File: config.mk
export PLATFORM = asap7
export DESIGN_NAME = spi_shifter
export DESIGN_NICKNAME = d
export VERILOG_FILES = /design/src/rtl/spi_pkg.sv /design/src/rtl/spi_clk_div.sv /design/src/rtl/spi_shifter.sv
export SDC_FILE = /design/constraint.sdc
export NUM_CORES = 1
export LEC_CHECK = 0
export ABC_AREA = 1
export BUFFER_PORTS_ARGS = -buffer_cell BUFx4_ASAP7_75t_R
export CORE_MARGIN = 2
export CORE_UTILIZATION = 55
export CORNER = TC
export DETAILED_ROUTE_END_ITERATION = 8
export PLACE_DENSITY_LB_ADDON = 0.12
export SLEW_MARGIN = 20
export SYNTH_ARGS = -nofsm -noshare
export SYNTH_HDL_FRONTEND = slang
export SYNTH_SLANG_ARGS = --single-unit
File: constraint.sdc
# times in ps, capacitances in fF
create_clock -name clk -period 400 [get_ports clk]
set_input_delay 80 -clock clk [delete_from_list [all_inputs] [get_ports clk]]
set_output_delay 80 -clock clk [all_outputs]
set_load 5 [all_outputs]
File: src/rtl/spi_pkg.sv
// Shared types and constants for the SPI master shift engine.
// Holds the FSM state encoding, the chip-select idle level and the mode encodings.
package spi_pkg;

   typedef enum logic [1:0] {
      ST_IDLE,
      ST_SETUP,
      ST_SHIFT,
      ST_HOLD
   } spi_state_t;

   localparam logic CS_IDLE = 1'b1;

   // Mode numbers are {cpol, cpha}.
   localparam logic [1:0] SPI_MODE0 = 2'b00;
   localparam logic [1:0] SPI_MODE1 = 2'b01;
   localparam logic [1:0] SPI_MODE2 = 2'b10;
   localparam logic [1:0] SPI_MODE3 = 2'b11;

   function automatic logic [1:0] spi_mode(input logic cpol, input logic cpha);
      return {cpol, cpha};
   endfunction

endpackage

File: src/rtl/spi_clk_div.sv
// Half-period timer for the SPI shifter: a one-cycle tick every div+1 enabled cycles.
// The count is held at zero whenever the timer is disabled.
module spi_clk_div #(
   parameter int div_w = 16
) (
   input  logic             clk,
   input  logic             rst,
   input  logic             en,
   input  logic [div_w-1:0] div,
   output logic             tick
);

   logic [div_w-1:0] cnt;

   assign tick = en && (cnt == div);

   always_ff @(posedge clk) begin
      if (rst || !en || tick) cnt <= '0;
      else                    cnt <= cnt + div_w'(1);
   end

endmodule

File: src/rtl/spi_shifter.sv
// SPI master shift engine: one data_w-bit word per transfer, modes 0-3, one-hot active-low CS.
// Optional MOSI-to-MISO internal loopback is enabled by defining SPI_SHIFTER_LOOPBACK_EN.
//
// state    | meaning
// IDLE     | sck follows live cpol; waits for start
// SETUP    | CS asserted, first bit presented (cpha=0); lasts div+1 cycles
// SHIFT    | 2*data_w SCK edges, one every div+1 cycles
// HOLD     | CS held div+1 cycles, then one done cycle before IDLE
module spi_shifter
   import spi_pkg::*;
#(
   parameter int data_w = 8,
   parameter int cs_w   = 8,
   parameter int div_w  = 16
) (
   input  logic                      clk,
   input  logic                      rst,
   input  logic                      start,
   input  logic [data_w-1:0]         tx_data,
   input  logic [div_w-1:0]          div,
   input  logic                      cpol,
   input  logic                      cpha,
   input  logic [$clog2(cs_w)-1:0]   cs_sel,
`ifdef SPI_SHIFTER_LOOPBACK_EN
   input  logic                      loopback,
`endif
   output logic                      busy,
   output logic                      done,
   output logic [data_w-1:0]         rx_data,
   output logic                      spi_mosi,
   input  logic                      spi_miso,
   output logic                      spi_sck,
   output logic [cs_w-1:0]           spi_cs
);

   localparam int EDGE_W = $clog2(2*data_w+1);
   localparam logic [EDGE_W-1:0] LAST_EDGE = EDGE_W'(2*data_w-1);

   spi_state_t          state;
   logic [data_w-1:0]   tx_sh;
   logic [data_w-1:0]   rx_sh;
   logic [div_w-1:0]    div_q;
   logic [1:0]          mode_q;
   logic [EDGE_W-1:0]   edge_cnt;
   logic [cs_w-1:0]     cs_dec;
   logic                tick;
   logic                leading;
   logic                lead_drive;
   logic                idle_lvl;
   logic                in_bit;

   spi_clk_div #(.div_w(div_w)) u_clk_div (
      .clk  (clk),
      .rst  (rst),
      .en   (busy),
      .div  (div_q),
      .tick (tick)
   );

   assign leading    = ~edge_cnt[0];
   assign lead_drive = (mode_q == SPI_MODE1) || (mode_q == SPI_MODE3);
   assign idle_lvl   = (mode_q == SPI_MODE2) || (mode_q == SPI_MODE3);

`ifdef SPI_SHIFTER_LOOPBACK_EN
   logic lb_q;

   always_ff @(posedge clk) begin
      if (rst)                              lb_q <= 1'b0;
      else if (state == ST_IDLE && start)   lb_q <= loopback;
   end

   assign in_bit = lb_q ? spi_mosi : spi_miso;
`else
   assign in_bit = spi_miso;
`endif

   // An out-of-range cs_sel matches no line, so every CS stays idle.
   always_comb begin
      cs_dec = {cs_w{CS_IDLE}};
      for (int i = 0; i < cs_w; i++) begin
         if (int'(cs_sel) == i) cs_dec[i] = ~CS_IDLE;
      end
   end

   always_ff @(posedge clk) begin
      if (rst) begin
         state    <= ST_IDLE;
         busy     <= 1'b0;
         done     <= 1'b0;
         rx_data  <= '0;
         spi_mosi <= 1'b0;
         spi_sck  <= 1'b0;
         spi_cs   <= {cs_w{CS_IDLE}};
         tx_sh    <= '0;
         rx_sh    <= '0;
         div_q    <= '0;
         mode_q   <= SPI_MODE0;
         edge_cnt <= '0;
      end else begin
         done <= 1'b0;
         case (state)
            ST_IDLE: begin
               spi_sck <= cpol;
               if (start) begin
                  state    <= ST_SETUP;
                  busy     <= 1'b1;
                  div_q    <= div;
                  mode_q   <= spi_mode(cpol, cpha);
                  spi_cs   <= cs_dec;
                  edge_cnt <= '0;
                  rx_sh    <= '0;
                  if (cpha) begin
                     tx_sh <= tx_data;
                  end else begin
                     spi_mosi <= tx_data[data_w-1];
                     tx_sh    <= tx_data << 1;
                  end
               end
            end
            ST_SETUP: begin
               if (tick) state <= ST_SHIFT;
            end
            ST_SHIFT: begin
               if (tick) begin
                  edge_cnt <= edge_cnt + EDGE_W'(1);
                  if (leading != lead_drive) begin
                     rx_sh <= {rx_sh[data_w-2:0], in_bit};
                  end else if (edge_cnt != LAST_EDGE) begin
                     spi_mosi <= tx_sh[data_w-1];
                     tx_sh    <= tx_sh << 1;
                  end
                  if (edge_cnt == LAST_EDGE) begin
                     spi_sck <= idle_lvl;
                     state   <= ST_HOLD;
                  end else begin
                     spi_sck <= ~spi_sck;
                  end
               end
            end
            ST_HOLD: begin
               // The done cycle is spent still in HOLD so a start coincident with done is dropped.
               if (done) begin
                  state <= ST_IDLE;
               end else if (tick) begin
                  busy    <= 1'b0;
                  done    <= 1'b1;
                  rx_data <= rx_sh;
                  spi_cs  <= {cs_w{CS_IDLE}};
               end
            end
            default: state <= ST_IDLE;
         endcase
      end
   end

endmodule

File: asap7_excerpts/config.mk
# From asap7/config.mk (excerpt)
# The design's config.mk overrides what is set with ?=.
export DONT_USE_CELLS          = *x1p*_ASAP7* *xp*_ASAP7*
export DONT_USE_CELLS          += SDF* ICG*
export IO_PLACER_H             ?= M4
export IO_PLACER_V             ?= M5
export PLACE_DENSITY ?= 0.60
export MIN_ROUTING_LAYER       ?= M2
export MIN_CLK_ROUTING_LAYER   ?= M4
export MAX_ROUTING_LAYER       ?= M7
File: asap7_excerpts/tech.lef
# From asap7/lef/asap7_tech_1x_201209.lef (excerpt)
LAYER M1
  TYPE ROUTING ;
  DIRECTION VERTICAL ;
  PITCH 0.036 ;
  WIDTH 0.018 ;
END M1
LAYER M2
  TYPE ROUTING ;
  DIRECTION HORIZONTAL ;
  WIDTH 0.018 ;
  PITCH 0.045 0.036 ;
END M2
LAYER M3
  TYPE ROUTING ;
  DIRECTION VERTICAL ;
  PITCH 0.036 ;
  WIDTH 0.018 ;
END M3
LAYER M4
  TYPE ROUTING ;
  DIRECTION HORIZONTAL ;
  PITCH 0.048 ;
  WIDTH 0.024 ;
END M4
LAYER M5
  TYPE ROUTING ;
  DIRECTION VERTICAL ;
  PITCH 0.048 ;
  WIDTH 0.024 ;
END M5
LAYER M6
  TYPE ROUTING ;
  DIRECTION HORIZONTAL ;
  PITCH 0.064 ;
  WIDTH 0.032 ;
END M6
LAYER M7
  TYPE ROUTING ;
  DIRECTION VERTICAL ;
  PITCH 0.064 ;
  WIDTH 0.032 ;
  TYPE ROUTING ;
  DIRECTION VERTICAL ;
END M7
# From asap7/lef/asap7sc7p5t_28_R_1x_220121a.lef (excerpt)
SITE asap7sc7p5t
  CLASS CORE ;
  SIZE 0.054 BY 0.270 ;
END asap7sc7p5t
File: asap7_excerpts/setRC.tcl
# From asap7/setRC.tcl (excerpt)
# Resistance in kohm and capacitance in fF, per um of wire. Final timing uses extracted values instead.
set_layer_rc -layer M2 -resistance 4.62311E-02 -capacitance 1.84542E-01
set_layer_rc -layer M3 -resistance 3.63251E-02 -capacitance 1.53955E-01
set_layer_rc -layer M4 -resistance 2.03083E-02 -capacitance 1.89434E-01
set_layer_rc -layer M5 -resistance 1.93005E-02 -capacitance 1.71593E-01
set_layer_rc -layer M6 -resistance 1.18619E-02 -capacitance 1.76146E-01
set_layer_rc -layer M7 -resistance 1.25311E-02 -capacitance 1.47030E-01
set_wire_rc -signal -resistance 3.23151E-02 -capacitance 1.73323E-01
set_wire_rc -clock -resistance 5.13971E-02 -capacitance 1.44549E-01
File: asap7_excerpts/cells.lib
/* Parts of the Liberty data used for synthesis and timing (excerpt, values as in the source).
   Cells: for some kinds of gate, the type with the most total area after synthesis of run 1. Some
   cells of the worst setup path after synthesis of run 1 are included. Some of that path's arcs
   have their delay table, in full. Further tables are examples, with their first few index points
   only. Units and nominal conditions, the same in each file, are given once. Everything else is
   left out. */
/* asap7/lib/NLDM/asap7sc7p5t_AO_RVT_TT_nldm_211120.lib.gz */
library (asap7sc7p5t_AO_RVT_TT_nldm_211120) {
  delay_model : table_lookup;
  capacitive_load_unit (1,ff);
  leakage_power_unit : "1pW";
  time_unit : "1ps";
  voltage_unit : "1V";
  nom_temperature : 25;
  nom_voltage : 0.7;
  operating_conditions (PVT_0P7V_25C) {
    process : 1;
    temperature : 25;
    voltage : 0.7;
  }
  cell (AOI21x1_ASAP7_75t_R) {
    area : 0.11664;
    leakage_power () {
      value : 126.959;
    }
    pin (Y) {
      direction : output;
      function : "(!A1 * !B) + (!A2 * !B)";
    }
    pin (A1) {
      direction : input;
      capacitance : 1.11252;
      rise_capacitance : 1.09883;
      fall_capacitance : 1.11252;
    }
    pin (A2) {
      direction : input;
      capacitance : 0.963289;
      rise_capacitance : 0.963289;
      fall_capacitance : 0.962465;
    }
    pin (B) {
      direction : input;
      capacitance : 1.13437;
      rise_capacitance : 1.13437;
      fall_capacitance : 1.1324;
    }
  }
}
/* asap7/lib/NLDM/asap7sc7p5t_INVBUF_RVT_TT_nldm_220122.lib.gz */
library (asap7sc7p5t_INVBUF_RVT_TT_nldm_211120) {
  lu_table_template (delay_template_7x7_x1) {
    variable_1 : input_net_transition;
    variable_2 : total_output_net_capacitance;
  }
  cell (BUFx12f_ASAP7_75t_R) {
    area : 0.26244;
    pin (Y) {
      direction : output;
      function : "A";
      timing () {
        related_pin : "A";
        timing_sense : positive_unate;
        timing_type : combinational;
        cell_rise (delay_template_7x7_x1) {
          index_1 ("5, 10, 20, 40, 80, 160, 320");
          index_2 ("5.76, 11.52, 23.04, 46.08, 92.16, 184.32, 368.64");
          values ( \
            "15.1862, 17.7752, 22.2719, 30.6077, 46.8387, 79.0733, 143.455", \
            "16.961, 19.547, 24.0485, 32.4115, 48.6556, 80.9249, 145.258", \
            "20.194, 22.7676, 27.2723, 35.6106, 51.8465, 84.1, 148.491", \
            "25.062, 27.7024, 32.2982, 40.6709, 56.8764, 89.1262, 153.534", \
            "31.7529, 34.5034, 39.1339, 47.5545, 63.868, 96.2138, 160.479", \
            "40.5799, 43.5814, 48.4611, 56.9025, 73.1442, 105.411, 169.9", \
            "51.7309, 55.1891, 60.4784, 69.1332, 85.4139, 117.54, 181.874" \
          );
        }
      }
    }
    pin (A) {
      direction : input;
      capacitance : 2.34288;
      rise_capacitance : 2.34288;
      fall_capacitance : 2.34141;
    }
  }
}
/* asap7/lib/NLDM/asap7sc7p5t_OA_RVT_TT_nldm_211120.lib.gz */
library (asap7sc7p5t_OA_RVT_TT_nldm_211120) {
  cell (OAI21x1_ASAP7_75t_R) {
    area : 0.11664;
    leakage_power () {
      value : 140.085;
    }
    pin (Y) {
      direction : output;
      function : "(!A1 * !A2) + (!B)";
    }
    pin (A1) {
      direction : input;
      capacitance : 1.1124;
      rise_capacitance : 1.1124;
      fall_capacitance : 1.09705;
    }
    pin (A2) {
      direction : input;
      capacitance : 0.952497;
      rise_capacitance : 0.952497;
      fall_capacitance : 0.952422;
    }
    pin (B) {
      direction : input;
      capacitance : 1.25069;
      rise_capacitance : 1.24855;
      fall_capacitance : 1.25069;
    }
  }
}
/* asap7/lib/NLDM/asap7sc7p5t_SEQ_RVT_TT_nldm_220123.lib */
library (asap7sc7p5t_SEQ_RVT_TT_nldm_220123) {
  lu_table_template (delay_template_7x7) {
    variable_1 : input_net_transition;
    variable_2 : total_output_net_capacitance;
  }
  power_lut_template (passive_power_template_7x1) {
    variable_1 : input_transition_time;
  }
  cell (DFFHQNx1_ASAP7_75t_R) {
    area : 0.2916;
    leakage_power () {
      value : 229.737;
    }
    pin (QN) {
      direction : output;
      function : "IQN";
      timing () {
        related_pin : "CLK";
        timing_sense : non_unate;
        timing_type : rising_edge;
        cell_rise (delay_template_7x7) {
          index_1 ("5, 10, 20, 40, 80, 160, 320");
          index_2 ("0.72, 1.44, 2.88, 5.76, 11.52, 23.04, 46.08");
          values ( \
            "46.8856, 51.7585, 59.6949, 73.0025, 96.6372, 142.289, 233.065", \
            "48.6113, 53.4897, 61.4278, 74.7336, 98.3684, 144.016, 234.801", \
            "51.8696, 56.7494, 64.6866, 77.9935, 101.628, 147.28, 238.056", \
            "57.2704, 62.1524, 70.0953, 83.3979, 107.046, 152.682, 243.462", \
            "64.7174, 69.5804, 77.5282, 90.8352, 114.478, 160.117, 250.894", \
            "74.8327, 79.7006, 87.6505, 100.964, 124.6, 170.263, 261.046", \
            "88.0252, 92.9301, 100.866, 114.184, 137.832, 183.475, 274.383" \
          );
        }
      }
    }
    pin (CLK) {
      direction : input;
      capacitance : 0.474736;
      rise_capacitance : 0.474467;
      fall_capacitance : 0.474736;
      internal_power () {
        when : "(!D * !QN)";
        fall_power (passive_power_template_7x1) {
          index_1 ("5, 10, 20");
          values ( \
            "0.573837, 0.570405, 0.564506" \
          );
        }
      }
    }
    pin (D) {
      direction : input;
      capacitance : 0.558822;
      rise_capacitance : 0.558822;
      fall_capacitance : 0.555706;
    }
    ff (IQN,IQNN) {
      clocked_on : "CLK";
      next_state : "!D";
    }
  }
}
/* asap7/lib/NLDM/asap7sc7p5t_SIMPLE_RVT_TT_nldm_211120.lib.gz */
library (asap7sc7p5t_SIMPLE_RVT_TT_nldm_211120) {
  lu_table_template (delay_template_7x7_x1) {
    variable_1 : input_net_transition;
    variable_2 : total_output_net_capacitance;
  }
  cell (NAND2x1_ASAP7_75t_R) {
    area : 0.08748;
    leakage_power () {
      value : 91.2355;
    }
    pin (Y) {
      direction : output;
      function : "(!A) + (!B)";
    }
    pin (A) {
      direction : input;
      capacitance : 0.990183;
      rise_capacitance : 0.990183;
      fall_capacitance : 0.953971;
    }
    pin (B) {
      direction : input;
      capacitance : 0.990331;
      rise_capacitance : 0.988843;
      fall_capacitance : 0.990331;
    }
  }
  cell (NAND3x2_ASAP7_75t_R) {
    area : 0.2916;
    pin (Y) {
      direction : output;
      function : "(!A) + (!B) + (!C)";
      timing () {
        related_pin : "A";
        timing_sense : negative_unate;
        timing_type : combinational;
        cell_rise (delay_template_7x7_x1) {
          index_1 ("5, 10, 20, 40, 80, 160, 320");
          index_2 ("1.44, 2.88, 5.76, 11.52, 23.04, 46.08, 92.16");
          values ( \
            "10.0111, 13.2101, 19.2395, 30.9823, 53.9194, 99.8116, 191.5", \
            "11.6855, 14.8976, 20.9829, 32.7412, 55.7795, 101.688, 193.45", \
            "15.0663, 18.3944, 24.4955, 36.3726, 59.4762, 105.506, 197.161", \
            "19.9792, 24.3837, 31.6093, 43.3951, 66.7025, 112.613, 204.164", \
            "27.0679, 33.1407, 42.8769, 57.9245, 81.8119, 127.144, 219.245", \
            "37.7032, 45.8685, 59.0778, 79.4407, 110.022, 157.381, 248.88", \
            "54.1809, 64.9756, 82.8188, 109.901, 152.677, 215.081, 310.711" \
          );
        }
      }
    }
    pin (A) {
      direction : input;
      capacitance : 2.64384;
      rise_capacitance : 2.63564;
      fall_capacitance : 2.64384;
    }
    pin (B) {
      direction : input;
      capacitance : 2.58437;
      rise_capacitance : 2.58437;
      fall_capacitance : 2.48256;
    }
    pin (C) {
      direction : input;
      capacitance : 2.38467;
      rise_capacitance : 2.38467;
      fall_capacitance : 2.26772;
    }
  }
}
## Use of the excerpt's cells after synthesis of run 1

Cells by type:

| cell | count | area (µm²) |
|---|---|---|
| DFFHQNx1 | 77 | 22.453 |
| OAI21x1 | 31 | 3.616 |
| NAND2x1 | 39 | 3.412 |
| AOI21x1 | 29 | 3.383 |
| NAND3x2 | 3 | 0.875 |
| BUFx12f | 1 | 0.262 |
| other types (22) | 300 | 26.813 |
| total | 480 | 60.813 |

## Worst setup path after synthesis of run 1, arc by arc

No wires, ideal clock.

- Path kind: reg-to-reg
- Clock arrival at the launching flip-flop: 0.0 ps

Arc by arc:

| cell | pins | transitions | slew at the input (ps) | fanout | output load (fF) | arc delay (ps) | output arrival (ps) |
|---|---|---|---|---|---|---|---|
| DFFHQNx1 | CLK to QN | rise to rise | 0.0 | 5 | 4.71 | 66.4 | 66.4 |
| XOR2x1 | A to Y | rise to rise | 52.2 | 1 | 1.02 | 30.0 | 96.4 |
| NOR2x1 | B to Y | rise to fall | 22.9 | 1 | 0.99 | 13.4 | 109.9 |
| NAND2x1 | B to Y | fall to rise | 13.3 | 1 | 1.86 | 16.1 | 125.9 |
| NOR2x2 | A to Y | rise to fall | 23.9 | 2 | 4.52 | 20.4 | 146.3 |
| NAND3x2 | B to Y | fall to rise | 23.3 | 2 | 1.51 | 18.9 | 165.3 |
| AOI21x1 | A2 to Y | rise to fall | 24.7 | 5 | 9.73 | 38.4 | 203.7 |
| NAND3x2 | A to Y | fall to rise | 66.1 | 7 | 5.50 | 38.1 | 241.8 |
| BUFx12f | A to Y | rise to rise | 42.6 | 10 | 9.59 | 27.3 | 269.1 |
| OAI21x1 | A2 to Y | rise to fall | 13.5 | 1 | 2.04 | 13.8 | 282.9 |
| NOR2x2 | B to Y | fall to rise | 27.0 | 1 | 0.56 | 11.2 | 294.1 |

- Arrival time: 294.1 ps
- Data required time: 379.6 ps
- Slack: 85.5 ps

==> flow_summary.json, run 1 <==
{
  "grt_pass1_wl_um": 1780,
  "finalSetupTns_ps": 0,
  "place_congestion": 0.536,
  "endpoint_kind": "register",
  "grt_remaining_overflow": 0,
  "hold_ws_ps": 49.2,
  "holdCritStartpoint": "rst",
  "cpPeakStageDelay_ps": 76,
  "dieHeight_um": 14.5,
  "p_leak_nw": 59.6,
  "syn_area_per_cell_sq_um": 0.127,
  "start_util_pct": 56.9,
  "reg2reg_setup_slack_ps": 56,
  "fin_crit_ps": 344,
  "r2r_start": "u_clk_div.cnt[0]",
  "ys_ff_latch": 77,
  "grt_max_degree": 26,
  "core_area_sq_um": 107,
  "final_cell_area_sq_um": 69.7,
  "cp.depth": 10,
  "routedWlPerCell_um": 1.70,
  "irDropWorstVdd_uv": 5420,
  "maxCapViolations": 0,
  "path_class": "register to register",
  "dp_hpwl_um": 792,
  "rows": 38,
  "crit_slowest_cell": "DFFHQNx1",
  "io_pins": 53,
  "syn_nets": 513,
  "r2r_end": "rx_data[0]",
  "finalMaxSlewViolations": 0,
  "fin_nets": 562,
  "cpLargestDelayFamily": "simple AND/OR/NAND/NOR gates",
  "ctsLongestPathBuffers": 2,
  "run_status": "complete, no violations",
  "synthCells": 480,
  "track_usage_pct": 6.33,
  "power_density_nw_per_um2": 8500,
  "diodes": 0,
  "cts.sinks": 77,
  "ant_nets": 0,
  "wl_um": 1040,
  "worstMarginPinSlew_ps": 166,
  "root_buffer": "BUFx2",
  "timing.fmax_ghz": 2.90,
  "h-tree-depth": 3,
  "route.vias.total": 3844,
  "ys_seq_area_share_pct": 36.9,
  "clock_latency_ps": 67,
  "hp-class": "input port to register",
  "ctsHoldBuffers": 0,
  "cts_made_buffers": 9,
  "drt_first_pass_iters": 2,
  "total_power_uw": 593,
  "hold_path_end": "tx_sh[0]",
  "synth.distinct_cells": 28,
  "postCtsSetupRepairBufs": 0,
  "fp.dieW_um": 14.5,
  "hold_violations": 0,
  "synthToLayoutAreaGrowth_pct": 14.7,
  "drc": 0,
  "max_slew_margin_pct": 48.1,
  "dp_slack_ps": 60.5,
  "rsz0062_at_grt": "false",
  "detail_route.vias_per_cell": 6.30,
  "critPathBufInv": 1,
  "syn_area_sq_um": 60.8,
  "port-buffer-count": 52,
  "yosys_warnings": 1,
  "startpoint_type": "register",
  "worstPathCellList": "XOR2x1, NOR2x1, NAND2x1, NOR2x2, NAND2x2, NOR2x2, NAND2x1, INVx1, AO21x1, AOI21x1",
  "clock-skew-final_ps": 5.96,
  "crit_arrival_ps": 397,
  "drt_iter0_markers": 79,
  "min_path_cells": 2,
  "setup_viol": 0,
  "dieArea_sq_um": 211,
  "crit_path_max_fanout": 8,
  "cts_tree": "built",
  "place_area_sq_um": 67.2,
  "cp.required_ps": 452,
  "grt_pass1_vias": 3773,
  "drive_above_1_share_pct": 32.2,
  "worst-r2r-cell-count": 10,
  "path_clk_slew_ps": 40,
  "finalWorstSetupSlack_ps": 55.6,
  "cts.repair.resized": 0,
  "period_share_pct": 86.1
}
==> synthesized netlist by cell type (all sizes together) <==
master | n | area share, %
XOR2 | 19 | 5.3
NAND3 | 5 | 2.0
OR3 | 30 | 4.3
OA21 | 11 | 1.8
NAND2 | 41 | 6.1
OR2 | 1 | 0.14
OA211 | 26 | 5.0
AND3 | 20 | 2.9
DFFHQN | 77 | 37
BUF | 22 | 3.2
AOI21 | 29 | 5.6
NOR2 | 47 | 8.5
INV | 78 | 5.7
AO21 | 18 | 2.6
AND2 | 22 | 3.5
OAI21 | 31 | 5.9
NOR3 | 1 | 0.26
AND4 | 2 | 0.34
==> worst max-delay path by stage <==
stage               slack, ps         end               from
finish                     56  rx_data[0]   u_clk_div.cnt[0]
floorplan                  86    rx_sh[7]  u_clk_div.cnt[11]
CTS                        55   spi_cs[6]  u_clk_div.cnt[11]
global route               44    tx_sh[4]  u_clk_div.cnt[11]
detailed placement         60  rx_data[0]   u_clk_div.cnt[0]
global placement           65    rx_sh[2]  u_clk_div.cnt[11]
==> kinds of logic (layout without fill, tap and decap cells) <==
logic type / after synthesis / count (layout) / share of synthesized area, %
AO/OA/AOI/OAI: 115 / 115 / 20.9
XOR/XNOR: 19 / 19 / 5.25
buffers and inverters: 100 / 154 / 8.87
flip-flops: 77 / 77 / 36.9
AND/OR/NAND/NOR: 169 / 169 / 28.0
==> power breakdown <==
| group | switching [mW] | internal, mW |
|---|---|---|
| Clock | 0.0828 | 0.123 |
| Sequential | 0.0138 | 0.247 |
| Combinational | 0.0683 | 0.0576 |
==> placed cells by master, fill, tap and decap left out <==
cell      count
AND2x2       18
OA211x2      26
OR2x2         1
AND3x1       20
BUFx24        3
AOI21x1      29
INVx1        74
INVx2         4
INVx3         1
AND4x1        2
BUFx10        2
NOR3x1        1
BUFx4f        1
NAND3x2       3
BUFx4        52
XOR2x2        9
XOR2x1       10
BUFx6f        1
OAI21x1      31
OR3x1        30
NAND2x2       2
OA21x2       11
AND2x4        4
BUFx3         7
NAND3x1       2
NOR2x1       29
NAND2x1      39
NOR2x2       18
AO21x1       18
DFFHQNx1     77
BUFx2         9
==> routing by layer <==
metal | GRT usage (%) | wire (um)
M7 | 0 | 0
M6 | 0 | 0
M5 | 1.43 | 30
M4 | 2.78 | 78
M3 | 12.9 | 517
M2 | 13.7 | 409
==> metrics by stage <==
stage / std cells / utilization (%)
after floorplan: 480 / -
after global placement: 594 / 62.8
after detailed placement: 594 / 62.8
after CTS: 610 / 65.2
after global routing: 610 / 65.2
final: 610 / 65.2
==> final cells by class <==
| cell class | count | area [sq um] |
|---|---|---|
| inverter | 78 | 3.47 |
| timing repair buffer | 60 | 6.07 |
| clock inverter | 1 | 0.0729 |
| clock buffer | 15 | 2.49 |
| sequential | 77 | 22.5 |
| multi-input combinational | 303 | 33.0 |
| fill | 597 | 37.2 |
| tap | 76 | 2.22 |
==> flip-flops by register name (all words and copies together), names as in the netlist <==
name	cells
busy	1
done	1
rx_sh	8
tx_sh	8
u_clk_div.cnt	16
spi_mosi	1
state	2
spi_sck	1
spi_cs	8
div_q	16
edge_cnt	5
rx_data	8
mode_q	2
No activity file was read; power rests on OpenSTA's default activity.
==> inputs of run 2 (changes only) <==
--- a/config.mk
+++ b/config.mk
@@ -11,7 +11,7 @@
 export CORE_UTILIZATION = 55
 export CORNER = TC
 export DETAILED_ROUTE_END_ITERATION = 8
-export PLACE_DENSITY_LB_ADDON = 0.12
+export PLACE_DENSITY_LB_ADDON = 0.25
 export SLEW_MARGIN = 20
 export SYNTH_ARGS = -nofsm -noshare
 export SYNTH_HDL_FRONTEND = slang
==> flow_summary.json, run 2 (synthesis gave the netlist of run 1 again) <==
{
  "run_status": "complete, no violations",
  "finalSetupTns_ps": 0,
  "m4_usage_pct": 2.60,
  "drive_above_1_share_pct": 32.1,
  "hold_path_end": "spi_cs[6]",
  "grt_pass1_wl_um": 1710,
  "timing.fmax_ghz": 2.95,
  "root_buffer": "BUFx2",
  "crit_arrival_ps": 391,
  "cts_made_buffers": 9,
  "fp.dieW_um": 14.5,
  "ctsLongestPathBuffers": 2,
  "max_slew_margin_pct": 48.5,
  "dieArea_sq_um": 211,
  "path_clk_slew_ps": 35,
  "routedWlPerCell_um": 1.68,
  "path_class": "register to register",
  "clock_latency_ps": 67,
  "wl_um": 1020,
  "track_usage_pct": 6.20,
  "crit_path_max_fanout": 15,
  "hold_violations": 0,
  "place_congestion": 0.537,
  "route.vias.total": 3829,
  "ant_nets": 0,
  "drc": 0,
  "reg2reg_setup_slack_ps": 61,
  "dieHeight_um": 14.5,
  "io_pins": 53,
  "clock-skew-final_ps": 5.82,
  "drt_iter0_markers": 127,
  "postCtsSetupRepairBufs": 0,
  "worst-r2r-cell-count": 9,
  "startpoint_type": "register",
  "rows": 38,
  "period_share_pct": 84.7,
  "ctsHoldBuffers": 0,
  "r2r_start": "u_clk_div.cnt[8]",
  "cts.sinks": 77,
  "hold_ws_ps": 50.6,
  "p_leak_nw": 57.3,
  "diodes": 0,
  "placed_cells": 595,
  "finalMaxSlewViolations": 0,
  "worstMarginPinSlew_ps": 165,
  "hp-class": "register to register",
  "grt_pass1_vias": 3735,
  "m3_usage_pct": 13.0,
  "fin_nets": 563,
  "rsz0062_at_grt": "false",
  "fin_crit_ps": 339,
  "startpoint": "u_clk_div.cnt[8]",
  "power_density_nw_per_um2": 7340,
  "irDropWorstVdd_uv": 3830,
  "h-tree-depth": 3,
  "setup_viol": 0,
  "reg_top3": "div_q x16, u_clk_div.cnt x16",
  "holdCritStartpoint": "spi_cs[6]",
  "grt_max_degree": 42,
  "start_util_pct": 56.9,
  "r2r_end": "tx_sh[4]",
  "final_cells": 609,
  "drt_first_pass_iters": 3,
  "final_cell_mix": "DFFHQNx1 (77), INVx1 (74), BUFx4 (52)",
  "busiest_layer": "M3",
  "final_common_cell": "DFFHQNx1",
  "synthToLayoutAreaGrowth_pct": 12.4,
  "maxCapViolations": 0,
  "cp.required_ps": 452,
  "gr-usage-m2_pct": 12.7,
  "min_path_cells": 1,
  "port-buffer-count": 52,
  "cts.repair.resized": 0,
  "detail_route.vias_per_cell": 6.29,
  "cts_tree": "built",
  "grt_remaining_overflow": 0,
  "core_area_sq_um": 107,
  "endpoint_kind": "register",
  "dp_hpwl_um": 785
}
-- run 2: power breakdown --
part	switching (mW)	internal (mW)
clock network	0.0742	0.0396
registers	0.0126	0.248
logic	0.0697	0.0582
total	0.156	0.345
-- run 2: worst max-delay path by stage --
stage	end	slack (ps)	cells after the start
after detailed placement	tx_sh[7]	63	9
after floorplan	rx_sh[7]	86	10
after CTS	rx_sh[1]	59	9
after global placement	tx_sh[5]	68	9
final	tx_sh[4]	61	9
after global routing	spi_cs[0]	45	9
-- run 2: area by class of cell --
class	instances	area [sq um]
clock buffer	13	1.08
clock inverter	1	0.0729
fill	608	38.6
inverter	78	3.47
multi-input combinational	303	33.0
sequential	77	22.5
tap	76	2.22
timing repair buffer	61	6.09
-- run 2: worst max-delay path, stage by stage (launching register included) --
cell and delay [ps]:
DFFHQNx1 76, XOR2x1 30, NOR2x1 16, NAND2x1 20, NOR2x2 21, NAND3x2 20, AOI21x1 39, NAND3x2 60
OAI21x1 25, NOR2x2 14
-- run 2: per-layer routing --
metal  routed length (um)  share of wire, %
M7                      0                 0
M6                      0                 0
M5                     33               3.2
M4                     78               7.6
M3                    525                51
M2                    387                38
-- run 2: stage by stage --
stage	util (%)	instance area, sq um	setup slack, ps	power, mW
6_report	63.9	68.4	61.2	0.502
5_1_grt	63.9	68.4	44.7	0.519
4_1_cts	63.9	68.4	59.4	0.506
3_5_place_dp	62.8	67.2	63.3	0.399
3_3_place_gp	62.8	67.2	67.5	0.398
2_1_floorplan	-	60.8	85.5	0.380
==> inputs of run 3 (changes only) <==
--- a/config.mk
+++ b/config.mk
@@ -8,7 +8,7 @@
 export ABC_AREA = 1
 export BUFFER_PORTS_ARGS = -buffer_cell BUFx4_ASAP7_75t_R
 export CORE_MARGIN = 2
-export CORE_UTILIZATION = 55
+export CORE_UTILIZATION = 53
 export CORNER = TC
 export DETAILED_ROUTE_END_ITERATION = 8
 export PLACE_DENSITY_LB_ADDON = 0.25
==> constraint.sdc (replaced) <==
# times in ps, capacitances in fF
create_clock -name clk -period 300 [get_ports clk]
set_input_delay 60 -clock clk [delete_from_list [all_inputs] [get_ports clk]]
set_output_delay 60 -clock clk [all_outputs]
set_load 5 [all_outputs]
==> flow_summary.json, run 3 (synthesis gave the netlist of run 1 again) <==
{
  "run_status": "finished, violations left",
  "violations": "negative setup slack",
  "cts_tree": "built",
  "cts.sinks": 77,
  "reg2reg_setup_slack_ps": -4,
  "drive_above_1_share_pct": 39.6,
  "switching_share_pct": 29.1,
  "rsz0062_at_grt": "true",
  "grt_pass1_vias": 3997,
  "cts_made_buffers": 9,
  "finalWorstSetupSlack_ps": -3.95,
  "final_cell_mix": "DFFHQNx1 (77), INVx1 (73), BUFx4 (61)",
  "hold_path_end": "tx_sh[0]",
  "final_cells": 664,
  "hold_violations": 0,
  "fin_nets": 614,
  "finalMaxSlewViolations": 0,
  "grt_max_degree": 24,
  "setup_viol": 17,
  "pwr-share-clk_pct": 29.0,
  "r2r_start": "div_q[13]",
  "crit_arrival_ps": 354,
  "track_usage_pct": 6.36,
  "clock-skew-final_ps": 4.71,
  "fp.dieW_um": 14.7,
  "p_seq_share_pct": 45.5,
  "drt_first_pass_iters": 3,
  "power_density_nw_per_um2": 10200,
  "dieHeight_um": 14.7,
  "timing.fmax_ghz": 3.29,
  "worst-r2r-cell-count": 10,
  "max_slew_margin_pct": 73.1,
  "maxCapViolations": 0,
  "synthToLayoutAreaGrowth_pct": 22.7,
  "routedWlPerCell_um": 1.63,
  "min_path_cells": 4,
  "p_leak_nw": 68.8,
  "final_common_cell": "DFFHQNx1",
  "placed_cells": 637,
  "worstMarginPinSlew_ps": 86.2,
  "cp.required_ps": 350,
  "endpoint_kind": "register",
  "total_power_uw": 761,
  "route.vias.total": 4129,
  "core_area_sq_um": 112,
  "r2r_end": "edge_cnt[2]",
  "path_clk_slew_ps": 26,
  "fin_crit_ps": 304,
  "root_buffer": "BUFx4",
  "drt_iter0_markers": 47,
  "clock_latency_ps": 64,
  "crit_path_max_fanout": 7,
  "p_comb_share_pct": 25.4,
  "place_congestion": 0.529,
  "hp-class": "input port to register",
  "io_pins": 53,
  "period_share_pct": 101,
  "wl_um": 1080,
  "rows": 39,
  "reg_top3": "div_q x16, u_clk_div.cnt x16",
  "internal_power_uw": 540,
  "grt_remaining_overflow": 0,
  "drc": 0,
  "irDropWorstVdd_uv": 5590,
  "dieArea_sq_um": 216,
  "h-tree-depth": 3,
  "dp_slack_ps": -10.0,
  "ctsLongestPathBuffers": 2,
  "fillers": 609,
  "grt_pass1_wl_um": 1810,
  "ctsHoldBuffers": 0,
  "path_class": "register to register",
  "start_util_pct": 54.3,
  "detail_route.vias_per_cell": 6.22,
  "dp_hpwl_um": 845,
  "diodes": 0,
  "holdCritStartpoint": "tx_data[0]",
  "ant_nets": 0,
  "port-buffer-count": 52,
  "startpoint_type": "register",
  "net-switching-power_uw": 221
}
==> run 3: changes by cell type in the layout (fill, tap and decap cells not counted), sizes merged <==
cell	change
BUF	+53
==> run 3: critical path: stages (launching register included) <==
cell and delay [ps]:
DFFHQNx1 59, XOR2x2 39, NOR2x1 12, NAND2x1 19, NOR2x2 19, NAND3x2 21, AOI21x1 29, BUFx3 32
NAND2x2 24, OAI21x1 17, AOI21x1 16
==> run 3: worst max path at each step <==
stage / start / endpoint / cells past startpoint
final: div_q[13] / edge_cnt[2] / 10
after global routing: u_clk_div.cnt[13] / rx_sh[1] / 10
after floorplan: u_clk_div.cnt[11] / rx_sh[7] / 10
after detailed placement: u_clk_div.cnt[10] / rx_sh[0] / 9
after global placement: div_q[13] / rx_sh[5] / 9
after CTS: div_q[13] / edge_cnt[2] / 10
==> run 3: power groups by stage <==
stage | registers [mW] | logic, mW | clock network (mW)
3_5_place_dp | 0.360 | 0.186 | 0
3_3_place_gp | 0.359 | 0.184 | 0
5_1_grt | 0.348 | 0.203 | 0.232
2_1_floorplan | 0.359 | 0.148 | 0
4_1_cts | 0.347 | 0.194 | 0.222
6_report | 0.347 | 0.194 | 0.221
==> run 3: what timing repair did <==
action | 4_1_cts | 5_1_grt
endpoints found under the setup margin | 26 | 42
gates cloned | 2 | 0
pin swaps | 21 | 34
setup buffers | 9 | 0
resized for setup | 6 | 7
==> run 3: per-layer routing <==
layer	routed length, um	part of all wire, %	global-route usage (%)
M2	420	39	13.7
M3	536	50	12.8
M4	76	7.0	2.16
M5	46	4.3	2.32
M6	0	0	0
M7	0	0	0
==> run 3: cell type report <==
| type | instances | area, sq um | share of cell area (%) |
|---|---|---|---|
| Sequential cell | 77 | 22.5 | 30.1 |
| Clock inverter | 1 | 0.0729 | 0.0977 |
| Inverter | 78 | 3.48 | 4.67 |
| Multi-Input combinational cell | 303 | 33.4 | 44.7 |
| Clock buffer | 15 | 1.88 | 2.52 |
| Timing Repair Buffer | 112 | 11.1 | 14.8 |
| Tap cell | 78 | 2.27 | 3.05 |
==> run 3: stage by stage <==
step	setup TNS [ps]	hold slack, ps	util (%)	cell area, sq um
6_report	-39.6	44.4	66.6	74.6
5_1_grt	-319	41.6	66.6	74.6
4_1_cts	-63.8	42.5	66.3	74.3
3_5_place_dp	-121	52.1	63.5	71.2
3_3_place_gp	-61.3	51.5	63.5	71.2
2_1_floorplan	-210	50.3	-	60.9
